[config.mk]
export PLATFORM = asap7
export DESIGN_NAME = i2c_reg_access
export DESIGN_NICKNAME = d
export VERILOG_FILES = /design/src/rtl/i2c_reg_access.sv
export SDC_FILE = /design/constraint.sdc
export NUM_CORES = 1
export LEC_CHECK = 0
export BUFFER_PORTS_ARGS = -buffer_cell BUFx4_ASAP7_75t_R
export CAP_MARGIN = 20
export CORE_ASPECT_RATIO = 1.2
export CORE_MARGIN = 1
export CORE_UTILIZATION = 48
export CORNER = TC
export DETAILED_ROUTE_END_ITERATION = 10
export PLACE_DENSITY = 0.77
export SLEW_MARGIN = 20
export SYNTH_ARGS = -nofsm -noshare
export SYNTH_HDL_FRONTEND = slang
export SYNTH_SLANG_ARGS = --single-unit
[constraint.sdc]
# times in ps, capacitances in fF
create_clock -name clk -period 490 [get_ports clk]
set_input_delay 73.5 -clock clk [delete_from_list [all_inputs] [get_ports clk]]
set_output_delay 73.5 -clock clk [all_outputs]
set_load 3 [all_outputs]
[src/rtl/i2c_reg_access.sv]
`default_nettype none
// ============================================================================
//  Module      : i2c_reg_access
//  Description : Register-access sequencer in front of i2c_master. Turns one
//                register read/write command into complete I2C transactions
//                and reports completion, read data and NACK/timeout status.
//  Revision    : 1.0 - initial release
// ============================================================================
module i2c_reg_access #(
    parameter int unsigned GAP_CYC     = 64,
    parameter int unsigned TIMEOUT_CYC = 2097151
) (
    input  logic        clk,
    input  logic        rst,
    input  logic        cmd_valid,
    output logic        cmd_ready,
    input  logic        cmd_read,
    input  logic        cmd_two_byte,
    input  logic [6:0]  cmd_dev_addr,
    input  logic [7:0]  cmd_reg_addr,
    input  logic [15:0] cmd_wdata,
    output logic        rsp_valid,
    output logic        rsp_nack,
    output logic        rsp_timeout,
    output logic [15:0] rsp_rdata,
    output logic        m_start,
    output logic        m_read_nwrite,
    output logic [6:0]  m_addr,
    output logic [1:0]  m_byte_size,
    output logic [7:0]  m_data_i,
    output logic        m_data_valid,
    input  logic        m_busy,
    input  logic        m_new_data,
    input  logic [7:0]  m_data_o,
    input  logic        m_scl
);

    localparam logic [20:0] c_TIMEOUT  = 21'(TIMEOUT_CYC);
    localparam logic [20:0] c_GAP_LAST = 21'(GAP_CYC - 1);

    typedef enum logic [2:0] {
        S_IDLE   = 3'd0,
        S_LAUNCH = 3'd1,
        S_XFER   = 3'd2,
        S_GAP    = 3'd3,
        S_RESP   = 3'd4
    } state_t;

    state_t      r_state;
    logic [1:0]  r_busy_sync, r_nd_sync, r_scl_sync;
    logic        r_busy_d, r_nd_d, r_scl_d;
    logic        r_read, r_two, r_phase2;
    logic [7:0]  r_reg;
    logic [15:0] r_wdata;
    logic [20:0] r_cnt;
    logic [3:0]  r_bit_cnt, r_frames;
    logic        r_start_seen;

    logic        w_busy_s, w_busy_fall, w_nd_fall, w_scl_fall;
    logic [3:0]  w_list_len, w_expect;
    logic [7:0]  w_list_byte;
    logic        w_list_has, w_to_hit, w_track;
    logic [20:0] w_cnt_next;

    // Synchronisers keep tracking the master through rst, which does not stop the bus
    always_ff @(posedge clk) begin
        r_busy_sync <= {r_busy_sync[0], m_busy};
        r_nd_sync   <= {r_nd_sync[0], m_new_data};
        r_scl_sync  <= {r_scl_sync[0], m_scl};
        r_busy_d    <= r_busy_sync[1];
        r_nd_d      <= r_nd_sync[1];
        r_scl_d     <= r_scl_sync[1];
    end

    assign w_busy_s    = r_busy_sync[1];
    assign w_busy_fall = r_busy_d & ~w_busy_s;
    assign w_nd_fall   = r_nd_d & ~r_nd_sync[1];
    assign w_scl_fall  = r_scl_d & ~r_scl_sync[1];
    assign cmd_ready   = (r_state == S_IDLE) & ~w_busy_s;
    assign w_cnt_next  = r_cnt + 21'd1;
    assign w_to_hit    = (w_cnt_next == c_TIMEOUT);
    assign w_track     = (r_state == S_LAUNCH) || (r_state == S_XFER);

    // Byte list of the current transaction: [reg, (wdata[15:8]), wdata[7:0]] for writes,
    // [reg] for the pointer phase of a read, nothing for the read phase.
    always_comb begin
        w_list_len  = 4'd0;
        w_list_byte = 8'h00;
        if (!r_phase2) begin
            if (r_read) w_list_len = 4'd1;
            else        w_list_len = r_two ? 4'd3 : 4'd2;
        end
        case (r_frames)
            4'd0:    w_list_byte = r_reg;
            4'd1:    w_list_byte = r_two ? r_wdata[15:8] : r_wdata[7:0];
            4'd2:    w_list_byte = r_wdata[7:0];
            default: w_list_byte = 8'h00;
        endcase
    end

    assign w_list_has = (r_frames < w_list_len);
    assign w_expect   = r_phase2 ? (4'd2 + {3'b000, r_two}) : (w_list_len + 4'd1);

    always_ff @(posedge clk) begin
        if (rst) begin
            r_state       <= S_IDLE;
            r_read        <= 1'b0;
            r_two         <= 1'b0;
            r_phase2      <= 1'b0;
            r_reg         <= 8'h00;
            r_wdata       <= 16'h0000;
            r_cnt         <= 21'd0;
            r_bit_cnt     <= 4'd0;
            r_frames      <= 4'd0;
            r_start_seen  <= 1'b0;
            rsp_valid     <= 1'b0;
            rsp_nack      <= 1'b0;
            rsp_timeout   <= 1'b0;
            rsp_rdata     <= 16'h0000;
            m_start       <= 1'b0;
            m_read_nwrite <= 1'b0;
            m_addr        <= 7'h00;
            m_byte_size   <= 2'd0;
            m_data_i      <= 8'h00;
            m_data_valid  <= 1'b0;
        end else begin
            rsp_valid <= 1'b0;

            // The first SCL fall is the start condition; then 9 falls per frame
            if (w_track && w_scl_fall) begin
                if (!r_start_seen) begin
                    r_start_seen <= 1'b1;
                end else if (r_bit_cnt == 4'd8) begin
                    r_bit_cnt <= 4'd0;
                    if (r_frames != 4'hF) r_frames <= r_frames + 4'd1;
                end else begin
                    r_bit_cnt <= r_bit_cnt + 4'd1;
                    if (r_bit_cnt == 4'd3) begin
                        m_data_i     <= w_list_has ? w_list_byte : 8'h00;
                        m_data_valid <= w_list_has;
                    end
                end
            end

            if (r_state == S_XFER && w_nd_fall)
                rsp_rdata <= {rsp_rdata[7:0], m_data_o};

            case (r_state)
                S_IDLE: begin
                    if (cmd_valid && cmd_ready) begin
                        r_read        <= cmd_read;
                        r_two         <= cmd_two_byte;
                        r_reg         <= cmd_reg_addr;
                        r_wdata       <= cmd_wdata;
                        r_phase2      <= 1'b0;
                        m_addr        <= cmd_dev_addr;
                        m_read_nwrite <= 1'b0;
                        m_byte_size   <= cmd_read ? 2'd0 : (cmd_two_byte ? 2'd2 : 2'd1);
                        rsp_nack      <= 1'b0;
                        rsp_timeout   <= 1'b0;
                        rsp_rdata     <= 16'h0000;
                        m_start       <= 1'b1;
                        m_data_i      <= 8'h00;
                        m_data_valid  <= 1'b0;
                        r_cnt         <= 21'd0;
                        r_bit_cnt     <= 4'd0;
                        r_frames      <= 4'd0;
                        r_start_seen  <= 1'b0;
                        r_state       <= S_LAUNCH;
                    end
                end
                S_LAUNCH: begin
                    r_cnt <= w_cnt_next;
                    if (w_to_hit) begin
                        m_start     <= 1'b0;
                        rsp_timeout <= 1'b1;
                        rsp_valid   <= 1'b1;
                        r_state     <= S_RESP;
                    end else if (w_busy_s) begin
                        m_start <= 1'b0;
                        r_state <= S_XFER;
                    end
                end
                S_XFER: begin
                    r_cnt <= w_cnt_next;
                    // A busy fall in the same cycle as expiry reports the bus result
                    if (w_busy_fall) begin
                        m_data_valid <= 1'b0;
                        if (r_frames < w_expect) begin
                            rsp_nack  <= 1'b1;
                            rsp_valid <= 1'b1;
                            r_state   <= S_RESP;
                        end else if (r_read && !r_phase2) begin
                            r_cnt   <= 21'd0;
                            r_state <= S_GAP;
                        end else begin
                            rsp_valid <= 1'b1;
                            r_state   <= S_RESP;
                        end
                    end else if (w_to_hit) begin
                        m_data_valid <= 1'b0;
                        rsp_timeout  <= 1'b1;
                        rsp_valid    <= 1'b1;
                        r_state      <= S_RESP;
                    end
                end
                S_GAP: begin
                    if (r_cnt == c_GAP_LAST) begin
                        r_phase2      <= 1'b1;
                        m_read_nwrite <= 1'b1;
                        m_byte_size   <= {1'b0, r_two};
                        m_start       <= 1'b1;
                        m_data_i      <= 8'h00;
                        m_data_valid  <= 1'b0;
                        r_cnt         <= 21'd0;
                        r_bit_cnt     <= 4'd0;
                        r_frames      <= 4'd0;
                        r_start_seen  <= 1'b0;
                        r_state       <= S_LAUNCH;
                    end else begin
                        r_cnt <= w_cnt_next;
                    end
                end
                S_RESP: begin
                    r_state <= S_IDLE;
                end
                default: begin
                    r_state <= S_IDLE;
                end
            endcase
        end
    end

endmodule
`default_nettype wire
-- Word level (Yosys, flattened, before mapping)
Index checks and enable logic that the tools add are counted.
- register bits: 107
- output and inout bits: 40
- word-level logic and storage cells: 157
- input port bits: 47
- add/sub/neg operators: 5
- $lt $le $gt $ge: 2
- reductions and logical operators: 20
- equality and inequality tests: 17
- mux-type cells: 81
- bitwise operators: 7
- operators with widths (operator ; count):
    21-bit 2-to-1 mux ; 5
    21-bit one-hot mux with 4 select lines ; 1
    8-bit 2-to-1 mux ; 8
    16-bit 2-to-1 mux ; 3
    4-bit 2-to-1 mux ; 12
    1-bit 2-to-1 mux ; 25
    3-bit 2-to-1 mux ; 8
    8-bit one-hot mux with 3 select lines ; 1
    21-bit by 1-bit adder with 21-bit output (second input constant) ; 1
    21-bit == test (second input constant) ; 1
    21-bit by 6-bit == test with 1-bit output (second input constant) ; 1
    4-bit one-hot mux with 2 select lines ; 2
    8-bit one-hot mux with 2 select lines ; 1
    4-bit by 1-bit adder with 4-bit output (second input constant) ; 3
    2-bit 2-to-1 mux ; 6
    3-bit one-hot mux with 4 select lines ; 1
    4-bit AND reduction ; 3
    1-bit one-hot mux with 3 select lines ; 3
    4-bit by 2-bit == test with 1-bit output (second input constant) ; 2
    4-bit less-than comparator ; 2
    1-bit one-hot mux with 2 select lines ; 4
    3-bit by 2-bit == test with 1-bit output (second input constant) ; 2
    2-bit inequality test (second input constant) ; 3
    3-bit inequality test (second input constant) ; 2
    19 further kinds ; 32

-- Logic depth before layout (Yosys ltp)
Gate-level depths: netlist (run 1).
- depth after elaboration: 11
- depth in mapped cells: 11
- depth with buffers taken out: 8

-- Least setup slack after synthesis (run 1)
Ideal clock, no wire load.
- kind: reg-to-reg
- start: reg r_cnt[0]
- end: reg r_state[2]
- data arrival time: 368.3 ps
- library setup time: 20.2 ps
- period minus slack after synthesis: 388.5 ps
- required time: 469.8 ps
- cell stages (with the launch flop): 9
- path slack: 101.5 ps
- cell sequence: DFFHQNx1 > OR4x2 > OR3x2 > OR5x1 > XNOR2x1 > OR4x1 > INVx1 > AO21x1 > OA211x2
- longest elaborated chain between the ends: 4
- elaborated cells between the ends (all ways): 9
- RTL lines (item ; line ; text):
    start: declaration ; 55 ; logic [20:0] r_cnt;
    start signal: assignment ; 173 ; r_cnt <= w_cnt_next;
    start signal: assignment ; 185 ; r_cnt <= w_cnt_next;
    start signal: assignment ; 221 ; r_cnt <= w_cnt_next;
    21-bit by 1-bit adder with 21-bit output ; 80 ; assign w_cnt_next = r_cnt + 21'd1;
    21-bit == test ; 81 ; assign w_to_hit = (w_cnt_next == c_TIMEOUT);
    3-bit inequality test (no line) or 3-bit 2-to-1 mux (tied branches) ; - ;
    4-bit AND reduction (no line) or 3-bit one-hot mux with 4 select lines (tied branches) ; - ;
    end signal: assignment ; 106 ; r_state <= S_IDLE;
    end signal: assignment ; 169 ; r_state <= S_LAUNCH;
    end signal: assignment ; 178 ; r_state <= S_RESP;
    end: declaration ; 49 ; state_t r_state;
Several ways; a longest one is shown, not always the timed one.
A chain may end at the register's enable or synchronous reset.

-- Worst setup path after layout (run 1)
- start: reg r_cnt[0]
- end: reg r_frames[0]
- longest elaborated chain between the ends: 3
- RTL lines (item ; line ; text):
    21-bit by 6-bit == test with 1-bit output ; 208 ; if (r_cnt == c_GAP_LAST) begin
    4-bit 2-to-1 mux ; 208 ;
    4-bit one-hot mux with 2 select lines ; 148 ; case (r_state)
    end signal: assignment ; 135 ; if (r_frames != 4'hF) r_frames <= r_frames + 4'd1;
    end: declaration ; 56 ; logic [3:0] r_bit_cnt, r_frames;
No other way between the ends.

==> results.cfg, run 1 <==
[run_status]
outcome = completed

[critical_path]
crit_family = compound AO/OA/AOI/OAI gates
worst_setup_path_start_kind = flop
cp.required_ps = 553
path_buf_inv = 0
crit_chain = OR4x2 > OR3x1 > OA21x2 > AO21x1 > AOI21x1 > NOR2x1 > OA211x2
crit_path_max_incr_delay_ps = 76
critPathKind = flop to flop
cp-end-kind = flop
cp_max_fo = 17
cpMaxStageDelayCell = DFFHQNx1
critPathArrivalTime_ps = 496

[timing]
period_needed_ps = 433
finalCritPeriodShare_pct = 88.4
clock.fmax_ghz = 2.31
fin_tns_setup_ps = 0
hold_viol_final = 0
tightestPinTransition_ps = 171
rsz0062_at_grt = no
setup_viol = 0
slew_violations = 0
slew_headroom_pct = 46.7
clock-skew-final_ps = 5.15

[power]
vdd_drop_max_mv = 4.11
power_frac_comb_pct = 37.8
p_sw_share_pct = 35.0
leakagePower_nw = 79.1
p_switching_mw = 0.264
p_total_mw = 0.754
clockPowerShare_pct = 18.2
p_int_mw = 0.490
pwr-share-seq_pct = 43.9
p_per_area_nw_per_um2 = 9070

[synth]
yosysTopAreaCell = DFFHQNx1
ys_ff_latch = 107
synth_area_sq_um = 71.7
synth_top_cell_area_share_pct = 43.5
synthXorXnorAreaFrac_pct = 1.36
synth_simple_gate_area_share_pct = 23.1
synth_compound_area_share_pct = 24.1
ys_top_cells_by_area = DFFHQNx1 44%, OA211x2 9.4%, NAND2x1 6.7%, INVx1 4.6%, AO21x1 3.8%
synthDistinctLibCells = 32
synth_comb_area_leader = compound AO/OA/AOI/OAI gates
syn_area_per_cell_sq_um = 0.131
ys_seq_area_share_pct = 43.5
syn-num-nets = 596
synthCells = 549
synthAdderAreaFrac_pct = 0
synth_warnings = 1

[place]
port_buffers = 86
gp_congestion = 0.541
dp_hpwl_um = 1030
dp.cells = 708

[clock_network]
cts_tree = built
cts_buffer_depth = 2
cts-buffers-inserted = 9
cts_setup_buffers = 0
cts_repair_resize_count = 0
cts_sinks = 107
root_buffer = BUFx4
path_clk_slew_ps = 30
clk_latency_ps = 67
hold_buffers = 0
htree_levels = 3

[routing]
m4_length_um = 96
routed_wl_um = 1380
drcViolationCount = 0
wl_m3_um = 686
routedWlPerCell_um = 1.91
ant_nets = 0
first_iter_violations = 144
drtPass1Iterations = 4
wl_m2_um = 512
vias = 5114
viasPerCell = 7.07

[finish]
final_cells = 723
top_regs = r_cnt: 21 flops, r_wdata: 16 flops, rsp_rdata: 16 flops
drive_gt1_share_pct = 36.6
num-nets-final = 668
final_cell_mix = 107 x DFFHQNx1, 95 x BUFx4, 76 x INVx1
syn_to_final_growth_pct = 15.9
n_antenna_cell = 0
regMostFlops = r_cnt
final_common_cell = DFFHQNx1
largest_reg_flops = 21

[job]
cap_violations = 0

[grt]
grt_usage_pct = 8.39
grt.overflow.total = 0
grt_max_degree = 59
grt_pass1_wl_um = 2210
first_global_vias = 4842

[floorplanning]
rows = 49
die_w_um = 13.2
pin_count = 87
dieArea_sq_um = 202
start_util_pct = 48.7
die_y_um = 15.4
coreArea_sq_um = 147

[hold_path]
hp-class = input pin to flop
==> power by group through the flow <==
stage | Combinational, mW | Clock (mW) | Sequential (mW)
floorplan | 0.246 | 0 | 0.336
global placement | 0.280 | 0 | 0.342
detailed placement | 0.284 | 0 | 0.342
CTS | 0.285 | 0.139 | 0.331
global route | 0.299 | 0.146 | 0.333
finish | 0.285 | 0.138 | 0.331
==> cell families (layout without fill, tap and decap cells) <==
| family | count (synthesis) | count (layout) |
|---|---|---|
| flip-flops | 107 | 107 |
| AO/OA/AOI/OAI | 148 | 148 |
| XOR/XNOR | 6 | 6 |
| AND/OR/NAND/NOR | 182 | 182 |
| buffers and inverters | 106 | 182 |
==> per-layer routing <==
layer / global-route usage [%] / share of wire [%] / vias to the layer above
M1: - / - / 2061
M2: 17.6 / 37 / 2680
M3: 17.2 / 50 / 287
M4: 2.09 / 6.9 / 86
M5: 4.11 / 6.4 / 0
M6: 0 / 0 / 0
M7: 0 / 0 / -
==> path summary, 6_finish.rpt <==
path                             to  cells after the start                   from  slack (ps)
max reg2reg  r_frames[0]$_SDFF_PP0_                      7  r_cnt[0]$_SDFFE_PP0P_          57
min reg2reg    r_nd_sync[1]$_DFF_P_                      1   r_nd_sync[0]$_DFF_P_          42
min          r_busy_sync[0]$_DFF_P_                      1                 m_busy          11
max          r_frames[0]$_SDFF_PP0_                      7  r_cnt[0]$_SDFFE_PP0P_          57
==> worst register-to-register path, delay by kind of cell, from the launching register on <==
family,cells,stage delay [ps]
AND/OR/NAND/NOR,3,162
flip-flops,1,76
AO/OA/AOI/OAI,4,191
==> Yosys cell counts <==
| master | n |
|---|---|
| AND2x2 | 29 |
| AO32x1 | 2 |
| OR3x1 | 30 |
| BUFx6f | 1 |
| AO22x1 | 2 |
| BUFx2 | 25 |
| OR3x2 | 1 |
| OR4x1 | 14 |
| XOR2x2 | 2 |
| OR4x2 | 1 |
| AND3x1 | 18 |
| OA21x2 | 16 |
| AO21x1 | 31 |
| OA211x2 | 58 |
| DFFHQNx1 | 107 |
| AND5x1 | 2 |
| OAI21x1 | 6 |
| INVx1 | 76 |
| BUFx3 | 4 |
| NAND2x1 | 55 |
| XNOR2x2 | 3 |
| OAI22x1 | 16 |
| NOR2x1 | 12 |
| AO221x1 | 1 |
| AOI211x1 | 3 |
| OR2x2 | 5 |
| XNOR2x1 | 1 |
| AOI21x1 | 5 |
| AND4x1 | 9 |
| NOR3x1 | 1 |
| OA222x2 | 8 |
| OR5x1 | 5 |
==> stage by stage <==
step	cell area [sq um]	hold WS, ps	setup WS, ps	utilization (%)
floorplan	71.7	42.4	101	-
global placement	81.4	43.6	76.5	55.3
detailed placement	81.4	43.4	64.3	55.3
CTS	83.1	8.80	60.3	56.5
global route	83.1	4.79	40.1	56.5
finish	83.1	10.6	57.0	56.5
==> final cells by class <==
type | instances | area (sq um)
fill | 753 | 64.1
multi-input combinational | 336 | 34.8
sequential | 107 | 31.2
timing repair buffer | 91 | 9.21
inverter | 76 | 3.32
tap | 98 | 2.86
clock buffer | 13 | 1.43
clock inverter | 2 | 0.219
(Power assumes the default switching activity.)
==> inputs of run 2 (changes only) <==
- ABC_AREA: unset -> 1
- PLACE_DENSITY: 0.77 -> 0.76
==> run 2 against run 1 <==
Against the previous run: clock skew about the same; count of clock-buffer cells in the layout rose by 1; worst hold slack worse by 0.87 ps; non-clock buffer count grew 2; via count up 12%; clock power is 22% higher; global-route usage shrank 0.057 points; utilization is 0.094 points lower; synthesized cell count is 25% higher; setup slack better by 38 ps; sequential power fell by 6%.
==> results.cfg, run 2 <==
[run_status]
outcome = completed

[floorplanning]
coreArea_sq_um = 172
rows = 53
pin_count = 87
die_w_um = 14.1
die_y_um = 16.5
start_util_pct = 48.8
dieArea_sq_um = 232

[place]
port_buffers = 86
dpl_cell_area_sq_um = 94.3
gp_congestion = 0.568
dp.cells = 860
dp_hpwl_um = 1180
pre_cts_ws_ps = 111

[timing]
finalCritPeriodShare_pct = 80.6
fin_tns_setup_ps = 0
clock.fmax_ghz = 2.53
worst_slack_ps = 95.1
slew_violations = 0
slew_headroom_pct = 40.6
period_needed_ps = 395
tightestPinTransition_ps = 190
rsz0062_at_grt = no
hold_viol_final = 0
clock-skew-final_ps = 5.16
setup_viol = 0

[synth]
yosysTopAreaCell = DFFHQNx1
syn-num-nets = 733
synth_warnings = 1
ys_ff_latch = 107
synthArstFlopShare_pct = 0
synth_top_cell_area_share_pct = 37.2
synth_area_sq_um = 83.8
syn_area_per_cell_sq_um = 0.122
ys.flop_type = DFFHQNx1
synth_common_cells = 129 x INVx1, 107 x DFFHQNx1, 74 x OA21x2
synthDistinctLibCells = 35
yosysMostFrequentCell = INVx1
ys_seq_area_share_pct = 37.2
ys_top_cells_by_area = DFFHQNx1 37%, OA21x2 9.0%, INVx1 6.7%, NAND2x1 6.4%, NOR2x1 6.1%
synthCells = 686

[clock_network]
cts-buffers-inserted = 9
path_clk_slew_ps = 31
cts_repair_resize_count = 0
clk_latency_ps = 68
cts_tree = built
root_buffer = BUFx4
cts_sinks = 107
htree_levels = 3
hold_buffers = 0
cts_buffer_depth = 2
cts_setup_buffers = 0

[critical_path]
cp_max_fo = 41
critPathKind = flop to flop
r2r_slack_ps = 95
reg2reg_depth = 7
rr_startpoint = r_state[2]$_SDFFE_PP0P_
reg2reg_to = r_wdata[3]$_SDFFE_PP0P_
cp.required_ps = 555
critPathLaunch = r_state[2]$_SDFFE_PP0P_
critPathArrivalTime_ps = 460
worst_setup_path_start_kind = flop
cp-end-kind = flop

[finish]
num-nets-final = 812
final_common_cell = INVx1
multi_input_area_sq_um = 44.7
fin_area_sq_um = 96.7
top_regs = r_cnt: 21 flops, r_wdata: 16 flops, rsp_rdata: 16 flops
drive_gt1_share_pct = 33.6
regMostFlops = r_cnt
final-seq-area_sq_um = 31.2
n_antenna_cell = 0
final_core_util_pct = 56.4
fill_cells = 909
largest_reg_flops = 21
final_cells = 876
syn_to_final_growth_pct = 15.4
final_cell_mix = 129 x INVx1, 107 x DFFHQNx1, 95 x BUFx4

[routing]
routed_wl_um = 1550
drtPass1Iterations = 3
ant_nets = 0
m4_length_um = 101
first_iter_violations = 95
routedWlPerCell_um = 1.76
wl_m2_um = 585
vias = 5716
wl_m3_um = 794
viasPerCell = 6.53
drcViolationCount = 0

[grt]
grt_pass1_wl_um = 2530
grt_max_degree = 42
first_global_vias = 5646
grt_usage_pct = 8.33
grt.overflow.total = 0

[power]
p_per_area_nw_per_um2 = 7570
leakagePower_nw = 88.9
vdd_drop_max_mv = 2.45

[hold_path]
hp-class = input pin to flop
min_to = r_nd_sync[0]$_DFF_P_
min_from = m_new_data
min_path_cells = 1

[job]
cap_violations = 0
-- run 2: cell count changes in the layout (fill, tap and decap cells not counted), moves of 10 or more --
cell / change
OA21x2: +58
INVx1: +53
OA211x2: -48
NOR2x1: +46
AOI21x1: +27
OR3x1: -25
OAI22x1: -16
AO22x1: +14
OR4x1: -13
NOR2x2: +11
AND3x1: +10
-- run 2: area by class of cell --
class                           count  area share, %
Multi-Input combinational cell    421           46.2
Sequential cell                   107           32.3
Timing Repair Buffer               93           9.71
Inverter                          133           6.11
Tap cell                          106           3.20
Clock buffer                       14           2.02
Clock inverter                      2          0.452
-- run 2: how the worst max path moves through the flow --
stage / endpoint / slack [ps] / cells after the start
after floorplan: r_state[2]$_SDFFE_PP0P_ / 149 / 13
after global placement: r_read$_SDFFE_PP0P_ / 121 / 7
after detailed placement: r_read$_SDFFE_PP0P_ / 111 / 7
after CTS: r_wdata[12]$_SDFFE_PP0P_ / 105 / 7
after global routing: r_read$_SDFFE_PP0P_ / 82 / 7
final: r_wdata[3]$_SDFFE_PP0P_ / 95 / 7
-- run 2: kinds of logic (layout without fill, tap and decap cells) --
logic type / Yosys count / after routing / synth area share, %
AO/OA/AOI/OAI: 182 / 182 / 23.9
AND/OR/NAND/NOR: 227 / 227 / 27.1
XOR/XNOR: 12 / 12 / 2.31
flip-flops: 107 / 107 / 37.2
buffers and inverters: 158 / 242 / 9.38
-- run 2: where the power goes --
group	total, mW	internal (mW)	switching [mW]
clock	0.169	0.0793	0.0895
combinational	0.251	0.0979	0.153
sequential	0.312	0.299	0.0130
total	0.732	0.476	0.255
-- run 2: through the flow --
stage               total power [mW]  hold WS, ps
CTS                            0.734         7.85
finish                         0.732         9.72
floorplan                      0.530         42.4
global placement               0.572         43.1
detailed placement             0.575         42.7
global route                   0.755         3.51
-- run 2: critical path, cell delays in order (launching register included) --
cell and delay [ps]:
DFFHQNx1 68, NAND2x1 31, NOR2x1 25, AND2x4 27, NAND2x2 12, BUFx3 49
INVx1 106, OA21x2 52
-- run 2: metal layers --
metal / vias up / part of all wire [%] / GRT usage, %
M7: - / 0 / 0
M6: 0 / 0 / 0
M5: 0 / 4.1 / 2.43
M4: 68 / 6.5 / 2.48
M3: 215 / 51 / 18.1
M2: 3079 / 38 / 17.3
M1: 2354 / - / -
